Note: the PDK is modified. The flow below ran on ASAP7 with modified .lib files, in which the cells' delays, pin capacitances and power were randomly rescaled. The results are therefore not those of the original ASAP7. The other PDK files (.lef, .gds, wire RC) are unchanged.

$ cat src/rtl/kbd_ascii_decoder_pkg.sv
// Shared definitions for the PS/2 set-2 keyboard to ASCII decoder:
// FSM state encoding, prefix and modifier scan codes, and the output FIFO
// default depth.
package kbd_ascii_decoder_pkg;

  typedef enum logic [1:0] {
    ST_IDLE   = 2'd0,
    ST_FETCH  = 2'd1,
    ST_DECODE = 2'd2
  } state_e;

  localparam logic [7:0] CODE_BREAK  = 8'hF0;
  localparam logic [7:0] CODE_EXT    = 8'hE0;
  localparam logic [7:0] CODE_LSHIFT = 8'h12;
  localparam logic [7:0] CODE_RSHIFT = 8'h59;
  localparam logic [7:0] CODE_CAPS   = 8'h58;

  localparam int unsigned FIFO_DEPTH_DEF = 8;

endpackage

$ cat src/rtl/kbd_ascii_decoder_if.sv
// Bus bundle between the decoder, the PS/2 receiver FIFO and the host bus.
//   key_data    : scan code at the receiver FIFO head
//   ready       : receiver FIFO not empty
//   kbd_rdn     : active-low pop strobe to the receiver
//   ascii_rdn   : active-low pop strobe from the host bus
//   ascii       : character at the output FIFO head (0x00 when empty)
//   ascii_ready : output FIFO not empty
//   ascii_ovf   : sticky overflow flag
// slave  = decoder side, master = environment side.
interface kbd_ascii_decoder_if;
  logic [7:0] key_data;
  logic       ready;
  logic       kbd_rdn;
  logic       ascii_rdn;
  logic [7:0] ascii;
  logic       ascii_ready;
  logic       ascii_ovf;

  modport slave (
    input  key_data, ready, ascii_rdn,
    output kbd_rdn, ascii, ascii_ready, ascii_ovf
  );

  modport master (
    output key_data, ready, ascii_rdn,
    input  kbd_rdn, ascii, ascii_ready, ascii_ovf
  );
endinterface

$ cat src/rtl/kbd_ascii_decoder_scan2ascii.sv
// Combinational PS/2 set-2 make code to ASCII lookup.
//   code  : scan code
//   shift : either shift key held
//   caps  : caps lock active
//   ascii : translated character (0x00 when unmapped)
//   valid : code has a mapping
// Letters are uppercase when shift XOR caps; other glyphs follow shift only.
module scan2ascii (
  input  logic [7:0] code,
  input  logic       shift,
  input  logic       caps,
  output logic [7:0] ascii,
  output logic       valid
);

  logic [7:0] lo;
  logic [7:0] hi;
  logic       letter;

  always_comb begin
    lo     = '0;
    hi     = '0;
    letter = 1'b0;
    valid  = 1'b1;
    case (code)
      8'h1C: {letter, lo, hi} = {1'b1, "a", "A"};
      8'h32: {letter, lo, hi} = {1'b1, "b", "B"};
      8'h21: {letter, lo, hi} = {1'b1, "c", "C"};
      8'h23: {letter, lo, hi} = {1'b1, "d", "D"};
      8'h24: {letter, lo, hi} = {1'b1, "e", "E"};
      8'h2B: {letter, lo, hi} = {1'b1, "f", "F"};
      8'h34: {letter, lo, hi} = {1'b1, "g", "G"};
      8'h33: {letter, lo, hi} = {1'b1, "h", "H"};
      8'h43: {letter, lo, hi} = {1'b1, "i", "I"};
      8'h3B: {letter, lo, hi} = {1'b1, "j", "J"};
      8'h42: {letter, lo, hi} = {1'b1, "k", "K"};
      8'h4B: {letter, lo, hi} = {1'b1, "l", "L"};
      8'h3A: {letter, lo, hi} = {1'b1, "m", "M"};
      8'h31: {letter, lo, hi} = {1'b1, "n", "N"};
      8'h44: {letter, lo, hi} = {1'b1, "o", "O"};
      8'h4D: {letter, lo, hi} = {1'b1, "p", "P"};
      8'h15: {letter, lo, hi} = {1'b1, "q", "Q"};
      8'h2D: {letter, lo, hi} = {1'b1, "r", "R"};
      8'h1B: {letter, lo, hi} = {1'b1, "s", "S"};
      8'h2C: {letter, lo, hi} = {1'b1, "t", "T"};
      8'h3C: {letter, lo, hi} = {1'b1, "u", "U"};
      8'h2A: {letter, lo, hi} = {1'b1, "v", "V"};
      8'h1D: {letter, lo, hi} = {1'b1, "w", "W"};
      8'h22: {letter, lo, hi} = {1'b1, "x", "X"};
      8'h35: {letter, lo, hi} = {1'b1, "y", "Y"};
      8'h1A: {letter, lo, hi} = {1'b1, "z", "Z"};
      8'h16: {lo, hi} = {"1", "!"};
      8'h1E: {lo, hi} = {"2", "@"};
      8'h26: {lo, hi} = {"3", "#"};
      8'h25: {lo, hi} = {"4", "$"};
      8'h2E: {lo, hi} = {"5", "%"};
      8'h36: {lo, hi} = {"6", "^"};
      8'h3D: {lo, hi} = {"7", "&"};
      8'h3E: {lo, hi} = {"8", "*"};
      8'h46: {lo, hi} = {"9", "("};
      8'h45: {lo, hi} = {"0", ")"};
      8'h0E: {lo, hi} = {8'h60, "~"};
      8'h4E: {lo, hi} = {"-", "_"};
      8'h55: {lo, hi} = {"=", "+"};
      8'h54: {lo, hi} = {"[", "{"};
      8'h5B: {lo, hi} = {"]", "}"};
      8'h5D: {lo, hi} = {8'h5C, "|"};
      8'h4C: {lo, hi} = {";", ":"};
      8'h52: {lo, hi} = {8'h27, 8'h22};
      8'h41: {lo, hi} = {",", "<"};
      8'h49: {lo, hi} = {".", ">"};
      8'h4A: {lo, hi} = {"/", "?"};
      8'h29: {lo, hi} = {8'h20, 8'h20};
      8'h5A: {lo, hi} = {8'h0D, 8'h0D};
      8'h66: {lo, hi} = {8'h08, 8'h08};
      8'h0D: {lo, hi} = {8'h09, 8'h09};
      default: valid = 1'b0;
    endcase
    ascii = (letter ? (shift ^ caps) : shift) ? hi : lo;
  end

endmodule

$ cat src/rtl/kbd_ascii_decoder.sv
// PS/2 set-2 keyboard scan code to ASCII decoder with an output FIFO.
//   clk  : clock, rising edge
//   clrn : asynchronous active-low reset
//   bus  : receiver handshake (key_data/ready/kbd_rdn) and host side
//          (ascii_rdn/ascii/ascii_ready/ascii_ovf)
// Pops one scan code per IDLE->FETCH->DECODE pass, tracks break/extended
// prefixes and shift/caps state, and queues translated make codes.
module kbd_ascii_decoder
  import kbd_ascii_decoder_pkg::*;
#(
  parameter int unsigned FIFO_DEPTH = FIFO_DEPTH_DEF
) (
  input  logic               clk,
  input  logic               clrn,
  kbd_ascii_decoder_if.slave bus
);

  localparam int unsigned AW       = $clog2(FIFO_DEPTH);
  localparam logic [AW:0] FULL_CNT = (AW + 1)'(FIFO_DEPTH);

  state_e     state_q, state_d;
  logic [7:0] code_q, code_d;
  logic       brk_q, brk_d;
  logic       ext_q, ext_d;
  logic       shift_l_q, shift_l_d;
  logic       shift_r_q, shift_r_d;
  logic       caps_q, caps_d;
  logic       push;

  logic [7:0] s2a_ascii;
  logic       s2a_valid;

  logic [7:0]    mem_q [FIFO_DEPTH];
  logic [AW-1:0] wr_ptr_q;
  logic [AW-1:0] rd_ptr_q;
  logic [AW:0]   count_q;
  logic          ovf_q;
  logic          do_push;
  logic          do_pop;
  logic          drop;

  scan2ascii u_scan2ascii (
    .code  (code_q),
    .shift (shift_l_q | shift_r_q),
    .caps  (caps_q),
    .ascii (s2a_ascii),
    .valid (s2a_valid)
  );

  always_ff @(posedge clk or negedge clrn) begin
    if (!clrn) begin
      state_q   <= ST_IDLE;
      code_q    <= '0;
      brk_q     <= 1'b0;
      ext_q     <= 1'b0;
      shift_l_q <= 1'b0;
      shift_r_q <= 1'b0;
      caps_q    <= 1'b0;
    end else begin
      state_q   <= state_d;
      code_q    <= code_d;
      brk_q     <= brk_d;
      ext_q     <= ext_d;
      shift_l_q <= shift_l_d;
      shift_r_q <= shift_r_d;
      caps_q    <= caps_d;
    end
  end

  always_comb begin
    state_d   = state_q;
    code_d    = code_q;
    brk_d     = brk_q;
    ext_d     = ext_q;
    shift_l_d = shift_l_q;
    shift_r_d = shift_r_q;
    caps_d    = caps_q;
    push      = 1'b0;
    case (state_q)
      ST_IDLE: begin
        if (bus.ready) state_d = ST_FETCH;
      end
      ST_FETCH: begin
        code_d  = bus.key_data;
        state_d = ST_DECODE;
      end
      ST_DECODE: begin
        state_d = ST_IDLE;
        if (code_q == CODE_BREAK) begin
          brk_d = 1'b1;
        end else if (code_q == CODE_EXT) begin
          ext_d = 1'b1;
        end else begin
          // E0-prefixed codes (e.g. the E0 12 "fake shift") never touch
          // modifier state and never produce a character.
          if (!ext_q) begin
            case (code_q)
              CODE_LSHIFT: shift_l_d = !brk_q;
              CODE_RSHIFT: shift_r_d = !brk_q;
              CODE_CAPS:   if (!brk_q) caps_d = !caps_q;
              default:     push = !brk_q && s2a_valid;
            endcase
          end
          brk_d = 1'b0;
          ext_d = 1'b0;
        end
      end
      default: state_d = ST_IDLE;
    endcase
  end

  // A pop frees a slot in the same cycle, so a push into a full FIFO
  // alongside a pop is accepted rather than dropped.
  assign do_pop  = !bus.ascii_rdn && (count_q != '0);
  assign do_push = push && ((count_q != FULL_CNT) || do_pop);
  assign drop    = push && !do_push;

  always_ff @(posedge clk or negedge clrn) begin
    if (!clrn) begin
      wr_ptr_q <= '0;
      rd_ptr_q <= '0;
      count_q  <= '0;
      ovf_q    <= 1'b0;
    end else begin
      if (do_push) wr_ptr_q <= wr_ptr_q + 1'b1;
      if (do_pop)  rd_ptr_q <= rd_ptr_q + 1'b1;
      case ({do_push, do_pop})
        2'b10:   count_q <= count_q + 1'b1;
        2'b01:   count_q <= count_q - 1'b1;
        default: count_q <= count_q;
      endcase
      if (drop) ovf_q <= 1'b1;
    end
  end

  always_ff @(posedge clk) begin
    if (do_push) mem_q[wr_ptr_q] <= s2a_ascii;
  end

  assign bus.kbd_rdn     = (state_q != ST_FETCH);
  assign bus.ascii_ready = (count_q != '0);
  assign bus.ascii       = (count_q != '0) ? mem_q[rd_ptr_q] : 8'h00;
  assign bus.ascii_ovf   = ovf_q;

endmodule

$ cat src/flat_wrapper.sv
// flat-port wrapper written by rule: the top's interface ports become plain ports
module kbd_ascii_decoder_flat import kbd_ascii_decoder_pkg::*;
#(
  parameter int unsigned FIFO_DEPTH = FIFO_DEPTH_DEF
)
  (clk, clrn, bus_key_data, bus_ready, bus_ascii_rdn, bus_kbd_rdn, bus_ascii, bus_ascii_ready, bus_ascii_ovf);
  kbd_ascii_decoder_if bus_i ();
  input  logic clk;
  input  logic clrn;
  input wire logic [$bits(bus_i.key_data)-1:0] bus_key_data;
  input wire logic [$bits(bus_i.ready)-1:0] bus_ready;
  input wire logic [$bits(bus_i.ascii_rdn)-1:0] bus_ascii_rdn;
  output wire logic [$bits(bus_i.kbd_rdn)-1:0] bus_kbd_rdn;
  output wire logic [$bits(bus_i.ascii)-1:0] bus_ascii;
  output wire logic [$bits(bus_i.ascii_ready)-1:0] bus_ascii_ready;
  output wire logic [$bits(bus_i.ascii_ovf)-1:0] bus_ascii_ovf;
  assign bus_i.key_data = bus_key_data;
  assign bus_i.ready = bus_ready;
  assign bus_i.ascii_rdn = bus_ascii_rdn;
  assign bus_kbd_rdn = bus_i.kbd_rdn;
  assign bus_ascii = bus_i.ascii;
  assign bus_ascii_ready = bus_i.ascii_ready;
  assign bus_ascii_ovf = bus_i.ascii_ovf;
  kbd_ascii_decoder #(.FIFO_DEPTH(FIFO_DEPTH)) u_core (.clk(clk), .clrn(clrn), .bus(bus_i));
endmodule
$ cat config.mk
export PLATFORM = asap7
export DESIGN_NAME = kbd_ascii_decoder_flat
export DESIGN_NICKNAME = d
export VERILOG_FILES = /design/src/rtl/kbd_ascii_decoder_pkg.sv /design/src/rtl/kbd_ascii_decoder_if.sv /design/src/rtl/kbd_ascii_decoder_scan2ascii.sv /design/src/rtl/kbd_ascii_decoder.sv /design/src/flat_wrapper.sv
export SDC_FILE = /design/constraint.sdc
export NUM_CORES = 1
export LEC_CHECK = 0
export ABC_AREA = 1
export BUFFER_PORTS_ARGS = -buffer_cell BUFx4_ASAP7_75t_R
export CORE_MARGIN = 1.2
export CORE_UTILIZATION = 65
export CORNER = WC
export DETAILED_ROUTE_END_ITERATION = 8
export PLACE_DENSITY = 0.85
export REMOVE_ABC_BUFFERS = 1
export SLEW_MARGIN = 10
export SYNTH_ARGS = -nofsm -noshare
export SYNTH_HDL_FRONTEND = slang
export SYNTH_SLANG_ARGS = --single-unit
export WC_NLDM_LIB_FILES = /design/modified/asap7sc7p5t_AO_RVT_SS_nldm_211120.lib /design/modified/asap7sc7p5t_INVBUF_RVT_SS_nldm_220122.lib /design/modified/asap7sc7p5t_OA_RVT_SS_nldm_211120.lib /design/modified/asap7sc7p5t_SIMPLE_RVT_SS_nldm_211120.lib /design/modified/asap7sc7p5t_SEQ_RVT_SS_nldm_220123.lib
$ cat constraint.sdc
# times in ps, capacitances in fF
create_clock -name clk -period 1085 [get_ports clk]
set_input_delay 108.5 -clock clk [delete_from_list [all_inputs] [get_ports clk]]
set_output_delay 108.5 -clock clk [all_outputs]
set_load 2 [all_outputs]
$ cat asap7_excerpts/config.mk
# From asap7/config.mk (excerpt)
# A value set with ?= is a default, which the design's own settings replace.
export DONT_USE_CELLS          = *x1p*_ASAP7* *xp*_ASAP7*
export DONT_USE_CELLS          += SDF* ICG*
export IO_PLACER_H             ?= M4
export IO_PLACER_V             ?= M5
export PLACE_DENSITY ?= 0.60
export MIN_ROUTING_LAYER       ?= M2
export MIN_CLK_ROUTING_LAYER   ?= M4
export MAX_ROUTING_LAYER       ?= M7
$ cat asap7_excerpts/tech.lef
# From asap7/lef/asap7_tech_1x_201209.lef (excerpt)
LAYER M2
  TYPE ROUTING ;
  DIRECTION HORIZONTAL ;
  WIDTH 0.018 ;
  PITCH 0.045 0.036 ;
END M2
LAYER M3
  TYPE ROUTING ;
  DIRECTION VERTICAL ;
  PITCH 0.036 ;
  WIDTH 0.018 ;
END M3
LAYER M4
  TYPE ROUTING ;
  DIRECTION HORIZONTAL ;
  PITCH 0.048 ;
  WIDTH 0.024 ;
END M4
LAYER M5
  TYPE ROUTING ;
  DIRECTION VERTICAL ;
  PITCH 0.048 ;
  WIDTH 0.024 ;
END M5
LAYER M6
  TYPE ROUTING ;
  DIRECTION HORIZONTAL ;
  PITCH 0.064 ;
  WIDTH 0.032 ;
END M6
LAYER M7
  TYPE ROUTING ;
  DIRECTION VERTICAL ;
  PITCH 0.064 ;
  WIDTH 0.032 ;
  TYPE ROUTING ;
  DIRECTION VERTICAL ;
END M7
# From asap7/lef/asap7sc7p5t_28_R_1x_220121a.lef (excerpt)
SITE asap7sc7p5t
  CLASS CORE ;
  SIZE 0.054 BY 0.270 ;
END asap7sc7p5t
$ cat asap7_excerpts/setRC.tcl
# From asap7/setRC.tcl (excerpt)
# Resistance in kohm and capacitance in fF, per um of wire. Final timing uses extracted values instead.
set_layer_rc -layer M2 -resistance 4.62311E-02 -capacitance 1.84542E-01
set_layer_rc -layer M3 -resistance 3.63251E-02 -capacitance 1.53955E-01
set_layer_rc -layer M4 -resistance 2.03083E-02 -capacitance 1.89434E-01
set_layer_rc -layer M5 -resistance 1.93005E-02 -capacitance 1.71593E-01
set_layer_rc -layer M6 -resistance 1.18619E-02 -capacitance 1.76146E-01
set_layer_rc -layer M7 -resistance 1.25311E-02 -capacitance 1.47030E-01
set_wire_rc -signal -resistance 3.23151E-02 -capacitance 1.73323E-01
set_wire_rc -clock -resistance 5.13971E-02 -capacitance 1.44549E-01
$ cat asap7_excerpts/modified/cells.lib
/* Modified .lib (not the original ASAP7 values) */
/* Excerpt of the modified library that the flow read. It holds, for a selection of cell families,
   the type with the most instances after synthesis of the first run. Some cells of the worst setup
   path after synthesis of the first run are included. Some of that path's arcs have their delay
   table, with only the index points near the path's slews and loads. Where several tables fit an
   arc's edges, the slowest sets its delay; tables that set no delay on this path are left out.
   Further tables are examples, with their first few index points only. Units and nominal
   conditions, the same in each file, are given once. Everything else is left out. */
/* /design/modified/asap7sc7p5t_AO_RVT_SS_nldm_211120.lib (modified) */
library (asap7sc7p5t_AO_RVT_SS_nldm_211120) {
  delay_model : table_lookup;
  capacitive_load_unit (1,ff);
  leakage_power_unit : "1pW";
  time_unit : "1ps";
  voltage_unit : "1V";
  input_threshold_pct_fall : 50;
  input_threshold_pct_rise : 50;
  nom_voltage : 0.63;
  output_threshold_pct_fall : 50;
  output_threshold_pct_rise : 50;
  slew_lower_threshold_pct_fall : 10;
  slew_lower_threshold_pct_rise : 10;
  slew_upper_threshold_pct_fall : 90;
  slew_upper_threshold_pct_rise : 90;
  lu_table_template (delay_template_7x7_x1) {
    variable_1 : input_net_transition;
    variable_2 : total_output_net_capacitance;
  }
  cell (AO21x1_ASAP7_75t_R) {
    area : 0.08748;
    leakage_power () {
      value : 2393.36;
    }
    pin (Y) {
      direction : output;
      function : "(A1 * A2) + (B)";
      timing () {
        related_pin : "A1";
        timing_sense : positive_unate;
        timing_type : combinational;
        cell_rise (delay_template_7x7_x1) {
          index_1 ("5, 10, 20");
          index_2 ("0.72, 1.44");
          values ( \
            "17.4166, 21.1227", \
            "18.3078, 22.0162", \
            "20.0317, 23.7158" \
          );
        }
      }
    }
    pin (A1) {
      direction : input;
      capacitance : 0.519651;
    }
    pin (A2) {
      direction : input;
      capacitance : 0.533535;
    }
    pin (B) {
      direction : input;
      capacitance : 0.534432;
    }
  }
}
/* /design/modified/asap7sc7p5t_INVBUF_RVT_SS_nldm_220122.lib (modified) */
library (asap7sc7p5t_INVBUF_RVT_SS_nldm_211120) {
  lu_table_template (delay_template_7x7_x1) {
    variable_1 : input_net_transition;
    variable_2 : total_output_net_capacitance;
  }
  cell (BUFx2_ASAP7_75t_R) {
    area : 0.0729;
    leakage_power () {
      value : 2960.86;
    }
    pin (Y) {
      direction : output;
      function : "A";
    }
    pin (A) {
      direction : input;
      capacitance : 0.359615;
    }
  }
  cell (BUFx6f_ASAP7_75t_R) {
    area : 0.1458;
    pin (Y) {
      direction : output;
      function : "A";
      timing () {
        related_pin : "A";
        timing_sense : positive_unate;
        timing_type : combinational;
        cell_rise (delay_template_7x7_x1) {
          index_1 ("20, 40, 80");
          index_2 ("2.88, 5.76, 11.52");
          values ( \
            "29.7429, 34.025, 41.6215", \
            "37.2544, 41.5092, 49.2152", \
            "47.838, 52.3146, 60.13" \
          );
        }
      }
    }
    pin (A) {
      direction : input;
      capacitance : 0.79466;
    }
  }
  cell (INVx1_ASAP7_75t_R) {
    area : 0.04374;
    leakage_power () {
      value : 1329.46;
    }
    pin (Y) {
      direction : output;
      function : "!A";
      timing () {
        related_pin : "A";
        timing_sense : negative_unate;
        timing_type : combinational;
        cell_fall (delay_template_7x7_x1) {
          index_1 ("10, 20, 40, 80");
          index_2 ("1.44, 2.88, 5.76");
          values ( \
            "11.1842, 17.0245, 28.5596", \
            "14.3285, 20.1347, 31.722", \
            "19.5328, 26.4971, 38.0742", \
            "26.7716, 36.5431, 50.9155" \
          );
        }
      }
    }
    pin (A) {
      direction : input;
      capacitance : 0.561403;
    }
  }
}
/* /design/modified/asap7sc7p5t_OA_RVT_SS_nldm_211120.lib (modified) */
library (asap7sc7p5t_OA_RVT_SS_nldm_211120) {
  lu_table_template (delay_template_7x7_x1) {
    variable_1 : input_net_transition;
    variable_2 : total_output_net_capacitance;
  }
  power_lut_template (power_template_7x7_x1) {
    variable_1 : input_transition_time;
    variable_2 : total_output_net_capacitance;
  }
  cell (OAI21x1_ASAP7_75t_R) {
    area : 0.11664;
    leakage_power () {
      value : 2691.99;
    }
    pin (Y) {
      direction : output;
      function : "(!A1 * !A2) + (!B)";
      timing () {
        related_pin : "A1";
        timing_sense : negative_unate;
        timing_type : combinational;
        cell_fall (delay_template_7x7_x1) {
          index_1 ("10, 20");
          index_2 ("1.44, 2.88, 5.76");
          values ( \
            "9.96872, 14.1346, 22.3298", \
            "11.6483, 15.8323, 24.0674" \
          );
        }
      }
      internal_power () {
        related_pin : "B";
        when : "(!A1 * A2)";
        rise_power (power_template_7x7_x1) {
          index_1 ("5, 10");
          index_2 ("0.72, 1.44, 2.88");
          values ( \
            "0.348819, 0.353184, 0.357014", \
            "0.342619, 0.346974, 0.353149" \
          );
        }
      }
    }
    pin (A1) {
      direction : input;
      capacitance : 0.719768;
    }
    pin (A2) {
      direction : input;
      capacitance : 0.612057;
    }
    pin (B) {
      direction : input;
      capacitance : 0.817292;
    }
  }
}
/* /design/modified/asap7sc7p5t_SIMPLE_RVT_SS_nldm_211120.lib (modified) */
library (asap7sc7p5t_SIMPLE_RVT_SS_nldm_211120) {
  lu_table_template (delay_template_7x7_x1) {
    variable_1 : input_net_transition;
    variable_2 : total_output_net_capacitance;
  }
  power_lut_template (power_template_7x7_x1) {
    variable_1 : input_transition_time;
    variable_2 : total_output_net_capacitance;
  }
  cell (AND2x2_ASAP7_75t_R) {
    area : 0.08748;
    leakage_power () {
      value : 2777.91;
    }
    pin (Y) {
      direction : output;
      function : "(A * B)";
    }
    pin (A) {
      direction : input;
      capacitance : 0.443021;
    }
    pin (B) {
      direction : input;
      capacitance : 0.485484;
    }
  }
  cell (AND2x4_ASAP7_75t_R) {
    area : 0.1458;
    pin (Y) {
      direction : output;
      function : "(A * B)";
      timing () {
        related_pin : "A";
        timing_sense : positive_unate;
        timing_type : combinational;
        cell_fall (delay_template_7x7_x1) {
          index_1 ("5, 10, 20");
          index_2 ("2.88, 5.76, 11.52");
          values ( \
            "17.1692, 19.961, 24.7241", \
            "18.1601, 20.9651, 25.7258", \
            "20.2899, 23.0881, 27.8519" \
          );
        }
      }
    }
    pin (A) {
      direction : input;
      capacitance : 0.943285;
    }
    pin (B) {
      direction : input;
      capacitance : 0.905724;
    }
  }
  cell (FAx1_ASAP7_75t_R) {
    area : 0.20412;
    leakage_power () {
      value : 5891.84;
    }
    pin (CON) {
      direction : output;
      function : "(!A * !B) + (!A * !CI) + (!B * !CI)";
      timing () {
        related_pin : "A";
        timing_sense : negative_unate;
        timing_type : combinational;
        when : "(B * !CI)";
        cell_rise (delay_template_7x7_x1) {
          index_1 ("10, 20, 40");
          index_2 ("0.72, 1.44");
          values ( \
            "23.9612, 31.2257", \
            "26.2971, 33.5874", \
            "30.4816, 37.7778" \
          );
        }
      }
    }
    pin (SN) {
      direction : output;
      function : "(A * B * !CI) + (A * !B * CI) + (!A * B * CI) + (!A * !B * !CI)";
    }
    pin (A) {
      direction : input;
      capacitance : 1.53009;
    }
    pin (B) {
      direction : input;
      capacitance : 1.67419;
    }
    pin (CI) {
      direction : input;
      capacitance : 1.27045;
    }
  }
  cell (NAND2x1_ASAP7_75t_R) {
    area : 0.08748;
    leakage_power () {
      value : 1713.43;
    }
    pin (Y) {
      direction : output;
      function : "(!A) + (!B)";
      internal_power () {
        related_pin : "B";
        rise_power (power_template_7x7_x1) {
          index_1 ("5, 10, 20");
          index_2 ("0.72, 1.44");
          values ( \
            "0.286443, 0.295402", \
            "0.274679, 0.285897", \
            "0.265543, 0.271595" \
          );
        }
      }
    }
    pin (A) {
      direction : input;
      capacitance : 0.647429;
    }
    pin (B) {
      direction : input;
      capacitance : 0.647111;
    }
  }
  cell (NAND3x2_ASAP7_75t_R) {
    area : 0.2916;
    pin (Y) {
      direction : output;
      function : "(!A) + (!B) + (!C)";
      timing () {
        related_pin : "A";
        timing_sense : negative_unate;
        timing_type : combinational;
        cell_rise (delay_template_7x7_x1) {
          index_1 ("5, 10");
          index_2 ("1.44, 2.88, 5.76");
          values ( \
            "9.30245, 12.487, 18.5326", \
            "10.2857, 13.4377, 19.5601" \
          );
        }
      }
    }
    pin (A) {
      direction : input;
      capacitance : 1.72707;
    }
    pin (B) {
      direction : input;
      capacitance : 1.68649;
    }
    pin (C) {
      direction : input;
      capacitance : 1.54439;
    }
  }
  cell (NOR2x1_ASAP7_75t_R) {
    area : 0.08748;
    leakage_power () {
      value : 2218.15;
    }
    pin (Y) {
      direction : output;
      function : "(!A * !B)";
    }
    pin (A) {
      direction : input;
      capacitance : 0.648741;
    }
    pin (B) {
      direction : input;
      capacitance : 0.659401;
    }
  }
  cell (NOR2x2_ASAP7_75t_R) {
    area : 0.1458;
    pin (Y) {
      direction : output;
      function : "(!A * !B)";
      timing () {
        related_pin : "B";
        timing_sense : negative_unate;
        timing_type : combinational;
        cell_rise (delay_template_7x7_x1) {
          index_1 ("5, 10, 20");
          index_2 ("1.44, 2.88");
          values ( \
            "11.7286, 16.2498", \
            "13.0849, 17.6556", \
            "15.8442, 20.4063" \
          );
        }
      }
    }
    pin (A) {
      direction : input;
      capacitance : 1.24899;
    }
    pin (B) {
      direction : input;
      capacitance : 1.32978;
    }
  }
  cell (OR3x1_ASAP7_75t_R) {
    area : 0.08748;
    leakage_power () {
      value : 1333.93;
    }
    pin (Y) {
      direction : output;
      function : "(A) + (B) + (C)";
      timing () {
        related_pin : "A";
        timing_sense : positive_unate;
        timing_type : combinational;
        cell_rise (delay_template_7x7_x1) {
          index_1 ("5, 10");
          index_2 ("0.72, 1.44");
          values ( \
            "21.7534, 27.2643", \
            "23.7255, 29.2635" \
          );
        }
      }
    }
    pin (A) {
      direction : input;
      capacitance : 0.477786;
    }
    pin (B) {
      direction : input;
      capacitance : 0.444486;
    }
    pin (C) {
      direction : input;
      capacitance : 0.444939;
    }
  }
  cell (TIEHIx1_ASAP7_75t_R) {
    area : 0.04374;
    leakage_power () {
      value : 1.57993;
    }
    pin (H) {
      direction : output;
      function : "1";
    }
  }
  cell (XOR2x2_ASAP7_75t_R) {
    area : 0.16038;
    leakage_power () {
      value : 3916.92;
    }
    pin (Y) {
      direction : output;
      function : "(A * !B) + (!A * B)";
      timing () {
        related_pin : "B";
        timing_sense : negative_unate;
        timing_type : combinational;
        when : "A";
        cell_fall (delay_template_7x7_x1) {
          index_1 ("20, 40, 80");
          index_2 ("1.44, 2.88");
          values ( \
            "37.2003, 41.0954", \
            "41.0832, 44.9804", \
            "46.642, 50.5449" \
          );
        }
      }
    }
    pin (A) {
      direction : input;
      capacitance : 0.686277;
    }
    pin (B) {
      direction : input;
      capacitance : 0.729936;
    }
  }
}
/* /design/modified/asap7sc7p5t_SEQ_RVT_SS_nldm_220123.lib (modified) */
library (asap7sc7p5t_SEQ_RVT_SS_nldm_220123) {
  lu_table_template (delay_template_7x7) {
    variable_1 : input_net_transition;
    variable_2 : total_output_net_capacitance;
  }
  power_lut_template (passive_power_template_7x1) {
    variable_1 : input_transition_time;
  }
  cell (DFFASRHQNx1_ASAP7_75t_R) {
    area : 0.37908;
    pin (QN) {
      direction : output;
      function : "IQN";
      timing () {
        related_pin : "CLK";
        timing_sense : non_unate;
        timing_type : rising_edge;
        cell_fall (delay_template_7x7) {
          index_1 ("5, 10");
          index_2 ("2.88, 5.76");
          values ( \
            "117.4, 140.622", \
            "119.497, 142.703" \
          );
        }
      }
    }
    pin (CLK) {
      direction : input;
      capacitance : 0.403603;
    }
    pin (D) {
      direction : input;
      capacitance : 0.490864;
    }
    pin (RESETN) {
      direction : input;
      capacitance : 0.654743;
    }
    pin (SETN) {
      direction : input;
      capacitance : 0.954561;
    }
    ff (IQN,IQNN) {
      clear : "!SETN";
      clocked_on : "CLK";
      next_state : "!D";
      preset : "!RESETN";
    }
  }
  cell (DFFHQNx1_ASAP7_75t_R) {
    area : 0.2916;
    leakage_power () {
      value : 3903.82;
    }
    pin (QN) {
      direction : output;
      function : "IQN";
    }
    pin (CLK) {
      direction : input;
      capacitance : 0.415373;
      internal_power () {
        when : "(!D * !QN)";
        fall_power (passive_power_template_7x1) {
          index_1 ("5, 10, 20");
          values ( \
            "0.505458, 0.503103, 0.498514" \
          );
        }
      }
    }
    pin (D) {
      direction : input;
      capacitance : 0.487995;
    }
    ff (IQN,IQNN) {
      clocked_on : "CLK";
      next_state : "!D";
    }
  }
}
Results with the modified .lib:
# Cells and area after synthesis of the first run, for the excerpt's cell types

Instances and area:

| library cell     | number | total area (sq um) |
|---|---|---|
| NAND2x1          | 137    | 11.985 |
| INVx1            | 101    | 4.418 |
| OAI21x1          | 93     | 10.848 |
| DFFHQNx1         | 56     | 16.330 |
| AO21x1           | 49     | 4.287 |
| NOR2x1           | 42     | 3.674 |
| AND2x2           | 27     | 2.362 |
| DFFASRHQNx1      | 26     | 9.856 |
| OR3x1            | 22     | 1.925 |
| BUFx2            | 15     | 1.094 |
| BUFx6f           | 10     | 1.458 |
| NOR2x2           | 10     | 1.458 |
| XOR2x2           | 8      | 1.283 |
| NAND3x2          | 2      | 0.583 |
| AND2x4           | 2      | 0.292 |
| FAx1             | 1      | 0.204 |
| TIEHIx1          | 1      | 0.044 |
| other types (22) | 105    | 12.393 |
| all cells        | 707    | 84.491 |

# Worst setup path after synthesis of the first run, arc by arc

No wires, ideal clock.

Path kind: reg-to-reg
Launch clock arrival: 0.0 ps

Arcs:

| library cell | timing arc | edges      | slew at the input (ps) | fanout | load capacitance (fF) | cell delay (ps) |
|---|---|---|---|---|---|---|
| DFFASRHQNx1  | CLK->QN    | rise->fall | 0.0                    | 4      | 3.20                  | 117.9 |
| INVx1        | A->Y       | fall->rise | 71.3                   | 2      | 2.18                  | 33.8 |
| NAND2x2      | B->Y       | rise->fall | 41.0                   | 3      | 3.23                  | 15.1 |
| NOR2x2       | B->Y       | fall->rise | 16.9                   | 4      | 2.74                  | 19.1 |
| BUFx6f       | A->Y       | rise->rise | 26.3                   | 10     | 6.48                  | 37.3 |
| NAND2x1      | A->Y       | rise->fall | 24.8                   | 3      | 1.57                  | 12.4 |
| NAND2x1      | A->Y       | fall->rise | 17.9                   | 2      | 1.99                  | 17.6 |
| NOR2x2       | B->Y       | rise->fall | 24.7                   | 1      | 0.92                  | 14.6 |
| AND2x4       | A->Y       | fall->fall | 13.1                   | 2      | 2.15                  | 18.1 |
| NAND3x2      | A->Y       | fall->rise | 8.0                    | 2      | 1.28                  | 9.5 |
| OAI21x1      | A1->Y      | rise->fall | 19.3                   | 3      | 3.08                  | 16.3 |
| NAND2x1      | B->Y       | fall->rise | 23.6                   | 4      | 2.30                  | 18.5 |
| INVx1        | A->Y       | rise->fall | 27.7                   | 1      | 1.53                  | 16.7 |
| FAx1         | A->CON     | fall->rise | 18.1                   | 1      | 0.73                  | 25.9 |
| XOR2x2       | B->Y       | rise->fall | 43.8                   | 2      | 1.03                  | 40.5 |
| OA21x2       | A2->Y      | fall->fall | 15.2                   | 1      | 0.69                  | 23.5 |
| OAI22x1      | A1->Y      | fall->rise | 9.2                    | 1      | 0.49                  | 9.8 |

Data arrival time: 446.8 ps
Data required time: 1043.4 ps
Slack: 596.6 ps

Results with the modified .lib:
==> flow_metrics.py, run 1 <==
metrics = {
    "layout": {
        "drive_above_1_share": 0.181,
        "final_cell_mix": "137 x NAND2x1, 101 x INVx1, 93 x OAI21x1",
        "nets": 748,
        "area_growth_syn_to_layout_pct": 4.71,
        "n_antenna_cell": 0,
        "final_common_cell": "NAND2x1",
    },
    "detailed_routing": {
        "dr_wl_m3_um": 775,
        "routed.top_layer": "M5",
        "initialDrtViolationCount": 140,
        "wl_m4_um": 145,
        "drt_pre_antenna_iters": 4,
        "via_count": 5768,
        "wl_per_cell_um": 1.87,
        "drt_wl_total_um": 1540,
        "drt-m2-wl_um": 591,
        "via_per_inst": 7.02,
        "route.detailed.drc": 0,
        "ant_nets": 0,
    },
    "sta": {
        "whs_ps": 11.0,
        "worst_pin_slew_ps": 166,
        "setup_viol": 0,
        "fin_tns_setup_ps": 0,
        "clock_skew_ps": 7.06,
        "slew_viol_final": 0,
        "rsz0062_at_grt": "false",
        "fmax_ghz": 1.54,
        "min_period_ps": 651,
        "post-route-period-util": 0.600,
        "finalHoldViolCount": 0,
        "relSlewSlack": 0.482,
    },
    "pwr": {
        "clkPwrFrac": 0.129,
        "ir_worst_vdd_mv": 1.19,
        "switching_share": 0.337,
        "powerDensity_nw_per_um2": 4240,
        "internal-power_uw": 247,
        "power.share.combinational": 0.543,
        "power.leakage_uw": 1.50,
        "seqPwrFrac": 0.328,
        "p_switching_uw": 126,
        "power_uw": 375,
    },
    "worst_setup_path": {
        "crit_path_max_incr_delay_ps": 170,
        "critPathMaxFanout": 17,
        "startpoint_type": "flop",
        "critPathKind": "flop to primary output",
        "crit_top_cell": "NAND2x1",
        "crit_arrival_ps": 542,
        "worst-path-buf-inv": 2,
        "crit_required_ps": 977,
        "path_cells": "INVx1 -> NAND2x1 -> OA211x2 -> NAND2x1 -> AND3x1 -> BUFx4",
        "endpoint_kind": "primary output",
        "slowest_stage": "DFFASRHQNx1",
        "cp_top_family": "flip-flops",
    },
    "placed_design": {
        "hpwlAfterDp_um": 1210,
        "gp_congestion": 0.590,
        "io_buffer_count": 21,
    },
    "cts": {
        "cts_buffers": 9,
        "holdBufCountCts": 0,
        "insertion_delay_ps": 104,
        "cts_tree": "built",
        "cts_setup_buffers": 0,
        "clock-sinks": 82,
        "clk_pin_slew_ps": 41,
        "cts_root_buf": "BUFx4",
        "cts_resized": 0,
        "cts_buffer_depth": 2,
        "cts.htree.levels": 3,
    },
    "global_route": {
        "overflow": 0,
        "grt_max_degree": 31,
        "grt_first_pass_wirelength_um": 2520,
        "grt_pass1_vias": 5237,
        "grt_usage": 0.0998,
    },
    "synth": {
        "synth-warning-count": 1,
        "yosys.area.top_type": "DFFHQNx1",
        "netlist_instances": 707,
        "synth-seq-cells": 82,
        "yosys-top-cells-area": "DFFHQNx1 19%, NAND2x1 14%, OAI21x1 13%, DFFASRHQNx1 12%, INVx1 5.2%",
        "avgSynthCellArea_um2": 0.120,
        "synth_cell_types": 39,
        "ys_seq_area_frac": 0.310,
        "async_flop_share": 0.317,
        "synth.top_cell.area_share": 0.193,
        "synth_ff_type": "DFFHQNx1",
        "synth_area_um2": 84.5,
    },
    "floorplan": {
        "boundaryPins": 23,
        "die_area_um2": 190,
        "chipWidth_um": 13.8,
        "fp.dieH_um": 13.8,
        "start_util": 0.673,
        "coreArea_um2": 126,
        "rows": 41,
    },
    "job": {
        "drv_cap": 0,
    },
    "min_path": {
        "hold_path_class": "input pin to async pin",
    },
    "status": {
        "status": "complete, no violations",
    },
}
[layer usage]
layer,global-route usage,vias up
M1,-,2293
M2,0.243,3119
M3,0.201,331
M4,0.0232,25
M5,0.0189,0
M6,0,0
M7,0,-
[power by group through the flow]
stage / Sequential, uW / Clock (uW) / Combinational [uW]
final: 123 / 48.5 / 204
after global routing: 124 / 51.1 / 212
after CTS: 123 / 49.1 / 203
after detailed placement: 126 / 0 / 203
after global placement: 125 / 0 / 200
after floorplan: 125 / 0 / 167
[state kept, by name, summed over array words and instances (netlist names), 2 cells and up]
register,count
u_core.wr_ptr_q,3
u_core.mem_q,56
u_core.rd_ptr_q,3
u_core.code_q,8
u_core.count_q,4
u_core.state_q,2
[logic make-up after synthesis]
family                   after synthesis  share of synthesized area
adder cells (fa/ha/maj)                1                    0.00242
buffers and inverters                137                     0.0968
AO/OA/AOI/OAI                        168                      0.215
other                                  2                    0.00104
flip-flops                            82                      0.310
XOR/XNOR                               8                     0.0152
AND/OR/NAND/NOR                      309                      0.360
[final cells by class]
type | instances | area (um2)
multi-input combinational | 486 | 50.0
fill | 668 | 37.1
sequential | 82 | 26.2
inverter | 107 | 4.81
tap | 82 | 2.39
timing repair buffer | 22 | 2.29
clock buffer | 12 | 1.22
tie | 27 | 1.18
clock inverter | 4 | 0.350
[through the flow]
stage               utilization  instance area (um2)  instances  setup WS, ps
floorplan                     -                 82.2        702           594
global placement          0.692                 86.9        806           545
detailed placement        0.692                 86.9        806           538
CTS                       0.705                 88.5        822           441
global route              0.705                 88.5        822           413
finish                    0.705                 88.5        822           434
[Yosys cell counts (2+ instances only)]
| cell | instances |
|---|---|
| OR3x1 | 22 |
| INVx1 | 101 |
| NOR2x1 | 42 |
| NOR2x2 | 10 |
| BUFx2 | 15 |
| BUFx12f | 2 |
| NAND3x2 | 2 |
| OAI21x1 | 93 |
| OA211x2 | 14 |
| AND2x2 | 27 |
| BUFx6f | 10 |
| AOI22x1 | 2 |
| DFFASRHQNx1 | 26 |
| DFFHQNx1 | 56 |
| NAND3x1 | 10 |
| XOR2x2 | 8 |
| AND4x1 | 10 |
| AOI21x1 | 3 |
| NAND2x2 | 16 |
| AND2x4 | 2 |
| OR2x2 | 3 |
| OA21x2 | 6 |
| AND3x1 | 17 |
| AND5x1 | 7 |
| AO21x1 | 49 |
| BUFx3 | 2 |
| NAND2x1 | 137 |
| INVx2 | 4 |
[final timing paths]
kind	endpoint	from	slack (ps)	cells past startpoint
worst max-delay path	bus_ascii[0]	u_core.rd_ptr_q[1]	434	6
worst min-delay path	u_core.code_q[3]	clrn	11	1
worst max register to register	u_core.mem_q[4][1]	u_core.code_q[5]	531	15
worst min register to register	u_core.mem_q[2][0]	u_core.mem_q[2][0]	86	3
max in group asynchronous	u_core.rd_ptr_q[0]	clrn	1036	1
min in group clk	u_core.code_q[7]	bus_key_data[7]	31	2
[worst register-to-register path, stage by stage, from the launching register on]
cell and delay [ps]:
DFFASRHQNx1 159, INVx2 28, NAND2x2 20, NOR2x2 39
NAND2x1 21, AND3x1 32, NAND2x1 13, NOR2x2 18
NAND2x1 11, OAI21x1 24, INVx3 21, NAND2x2 51
INVx4 34, NAND3x2 38, NAND2x1 18, OAI21x1 7
(Power assumes the default switching activity.)
==> run 2: changes to the inputs <==
- CORE_UTILIZATION: 65 -> 63
- PLACE_DENSITY: 0.85 -> 0.83
- clock period: 1085 -> 620 ps (I/O delays scaled with it)
Results with the modified .lib:
==> run 2 against run 1 <==
  * Critical path depth unchanged
  * Combinational power grew 79%
  * Setup slack worse by 380 ps
  * Clock power up 100%
  * Non-clock buffer count increased by 13
  * Design area up 1.6%
  * First-iteration DRC count shrank 18%
  * Core utilization down 1.6 points
  * Wire length shrank 1.6%
  * Die area up 2.6%
  * Final cell count grew 1.8%
  * Largest power group unchanged
==> flow_metrics.py, run 2 (synthesis results as in run 1) <==
metrics = {
    "sta": {
        "min_period_ps": 568,
        "fin_tns_setup_ps": 0,
        "slew_viol_final": 0,
        "finalHoldViolCount": 0,
        "fmax_ghz": 1.76,
        "rsz0062_at_grt": "false",
        "clock_skew_ps": 8.38,
        "post-route-period-util": 0.917,
        "worst_pin_slew_ps": 182,
        "relSlewSlack": 0.431,
        "setup_viol": 0,
    },
    "detailed_routing": {
        "drt_wl_total_um": 1510,
        "route.detailed.drc": 0,
        "via_per_inst": 6.96,
        "ant_nets": 0,
        "wl_per_cell_um": 1.81,
        "drt_pre_antenna_iters": 3,
        "initialDrtViolationCount": 115,
        "via_count": 5826,
    },
    "worst_setup_path": {
        "endpoint_kind": "primary output",
        "crit_arrival_ps": 506,
        "crit_required_ps": 558,
        "r2r_slack_ps": 71,
        "startpoint_type": "flop",
        "critPathMaxFanout": 15,
        "critPathKind": "flop to primary output",
    },
    "cts": {
        "cts_tree": "built",
        "clk_pin_slew_ps": 43,
        "clock-sinks": 82,
        "insertion_delay_ps": 105,
        "cts_root_buf": "BUFx4",
        "cts_buffers": 9,
        "cts.htree.levels": 3,
        "cts_setup_buffers": 0,
        "cts_buffer_depth": 2,
    },
    "placed_design": {
        "hpwlAfterDp_um": 1180,
        "io_buffer_count": 21,
        "dp_cells": 810,
        "gp_congestion": 0.596,
    },
    "layout": {
        "final_common_cell": "NAND2x1",
        "seq_area_um2": 26.2,
        "area_growth_syn_to_layout_pct": 6.38,
        "reg_top3": "u_core.mem_q (56), u_core.code_q (8), u_core.count_q (4)",
        "drive_above_1_share": 0.195,
        "largest_register_ffs": 56,
        "final_cell_mix": "137 x NAND2x1, 101 x INVx1, 93 x OAI21x1",
        "fillers": 683,
        "multi_input_area_um2": 50.0,
        "regMostFlops": "u_core.mem_q",
        "stdcell_count": 837,
        "n_antenna_cell": 0,
        "nets": 761,
    },
    "pwr": {
        "internal-power_uw": 450,
        "ir_worst_vdd_mv": 2.05,
        "power.share.combinational": 0.539,
        "seqPwrFrac": 0.318,
        "power.leakage_uw": 1.53,
        "switching_share": 0.334,
        "clkPwrFrac": 0.143,
        "p_switching_uw": 226,
        "powerDensity_nw_per_um2": 7540,
    },
    "global_route": {
        "grt_max_degree": 28,
        "overflow": 0,
        "grt_pass1_vias": 5318,
        "grt_first_pass_wirelength_um": 2500,
        "grt_usage": 0.0980,
    },
    "floorplan": {
        "rows": 42,
        "boundaryPins": 23,
        "coreArea_um2": 130,
        "fp.dieH_um": 14.0,
        "die_area_um2": 195,
        "start_util": 0.648,
        "chipWidth_um": 14.0,
    },
    "job": {
        "drv_cap": 0,
    },
    "min_path": {
        "hold_path_class": "input pin to flop",
    },
    "status": {
        "status": "complete, no violations",
    },
}
## run 2: cell type report
cell class              instances  area share
repair buffers                 35      0.0376
well taps                      84      0.0273
inverters                     107      0.0535
tie cells                      27      0.0131
clock inverters                 5     0.00454
flip-flops and latches         82       0.291
multi-input cells             486       0.557
clock buffers                  11      0.0159
## run 2: path summary, 6_finish.rpt
path	start	endpoint	cells after the start
worst min register to register	u_core.mem_q[2][5]	u_core.mem_q[2][5]	3
max in group asynchronous	clrn	u_core.wr_ptr_q[2]	3
min in group asynchronous	clrn	u_core.code_q[2]	3
worst max register to register	u_core.code_q[5]	u_core.mem_q[4][1]	15
worst max-delay path	u_core.rd_ptr_q[0]	bus_ascii[6]	6
worst min-delay path	bus_ready	u_core.state_q[0]	4
## run 2: critical path, cell delays in order, from the launching register on
cell and delay [ps]:
DFFASRHQNx1 166, BUFx6f 69, OR3x1 52, OA211x2 36
NAND2x1 12, AND3x1 22, BUFx4 40
## run 2: timing repair
action	in CTS	in global routing
resized for setup	0	0
hold buffers	11	0
hold endpoints to repair	35	0
## run 2: metal layers
metal,part of all wire,routed length (um),up-vias,track usage
M4,0.099,150,26,0.0207
M3,0.49,746,351,0.196
M2,0.39,591,3130,0.237
M1,-,-,2319,-
M7,0,0,-,0
M5,0.017,25,0,0.0211
M6,0,0,0,0
## run 2: power by group through the flow
stage / sequential [uW] / clock (uW) / combinational [uW]
3_5_place_dp: 221 / 0 / 363
5_1_grt: 218 / 101 / 379
6_report: 215 / 97.0 / 365
3_3_place_gp: 220 / 0 / 358
2_1_floorplan: 219 / 0 / 291
4_1_cts: 215 / 97.9 / 365
## run 2: stage by stage
stage	cell area (um2)	utilization	hold slack, ps	setup WS [ps]	total power [uW]
3_3_place_gp	87.2	0.669	82.6	96.8	578
6_report	89.9	0.689	3.25	51.6	678
4_1_cts	89.9	0.689	1.43	49.6	678
5_1_grt	89.9	0.689	0.197	31.4	699
3_5_place_dp	87.2	0.669	83.8	81.3	583
2_1_floorplan	82.2	-	30.1	131	510
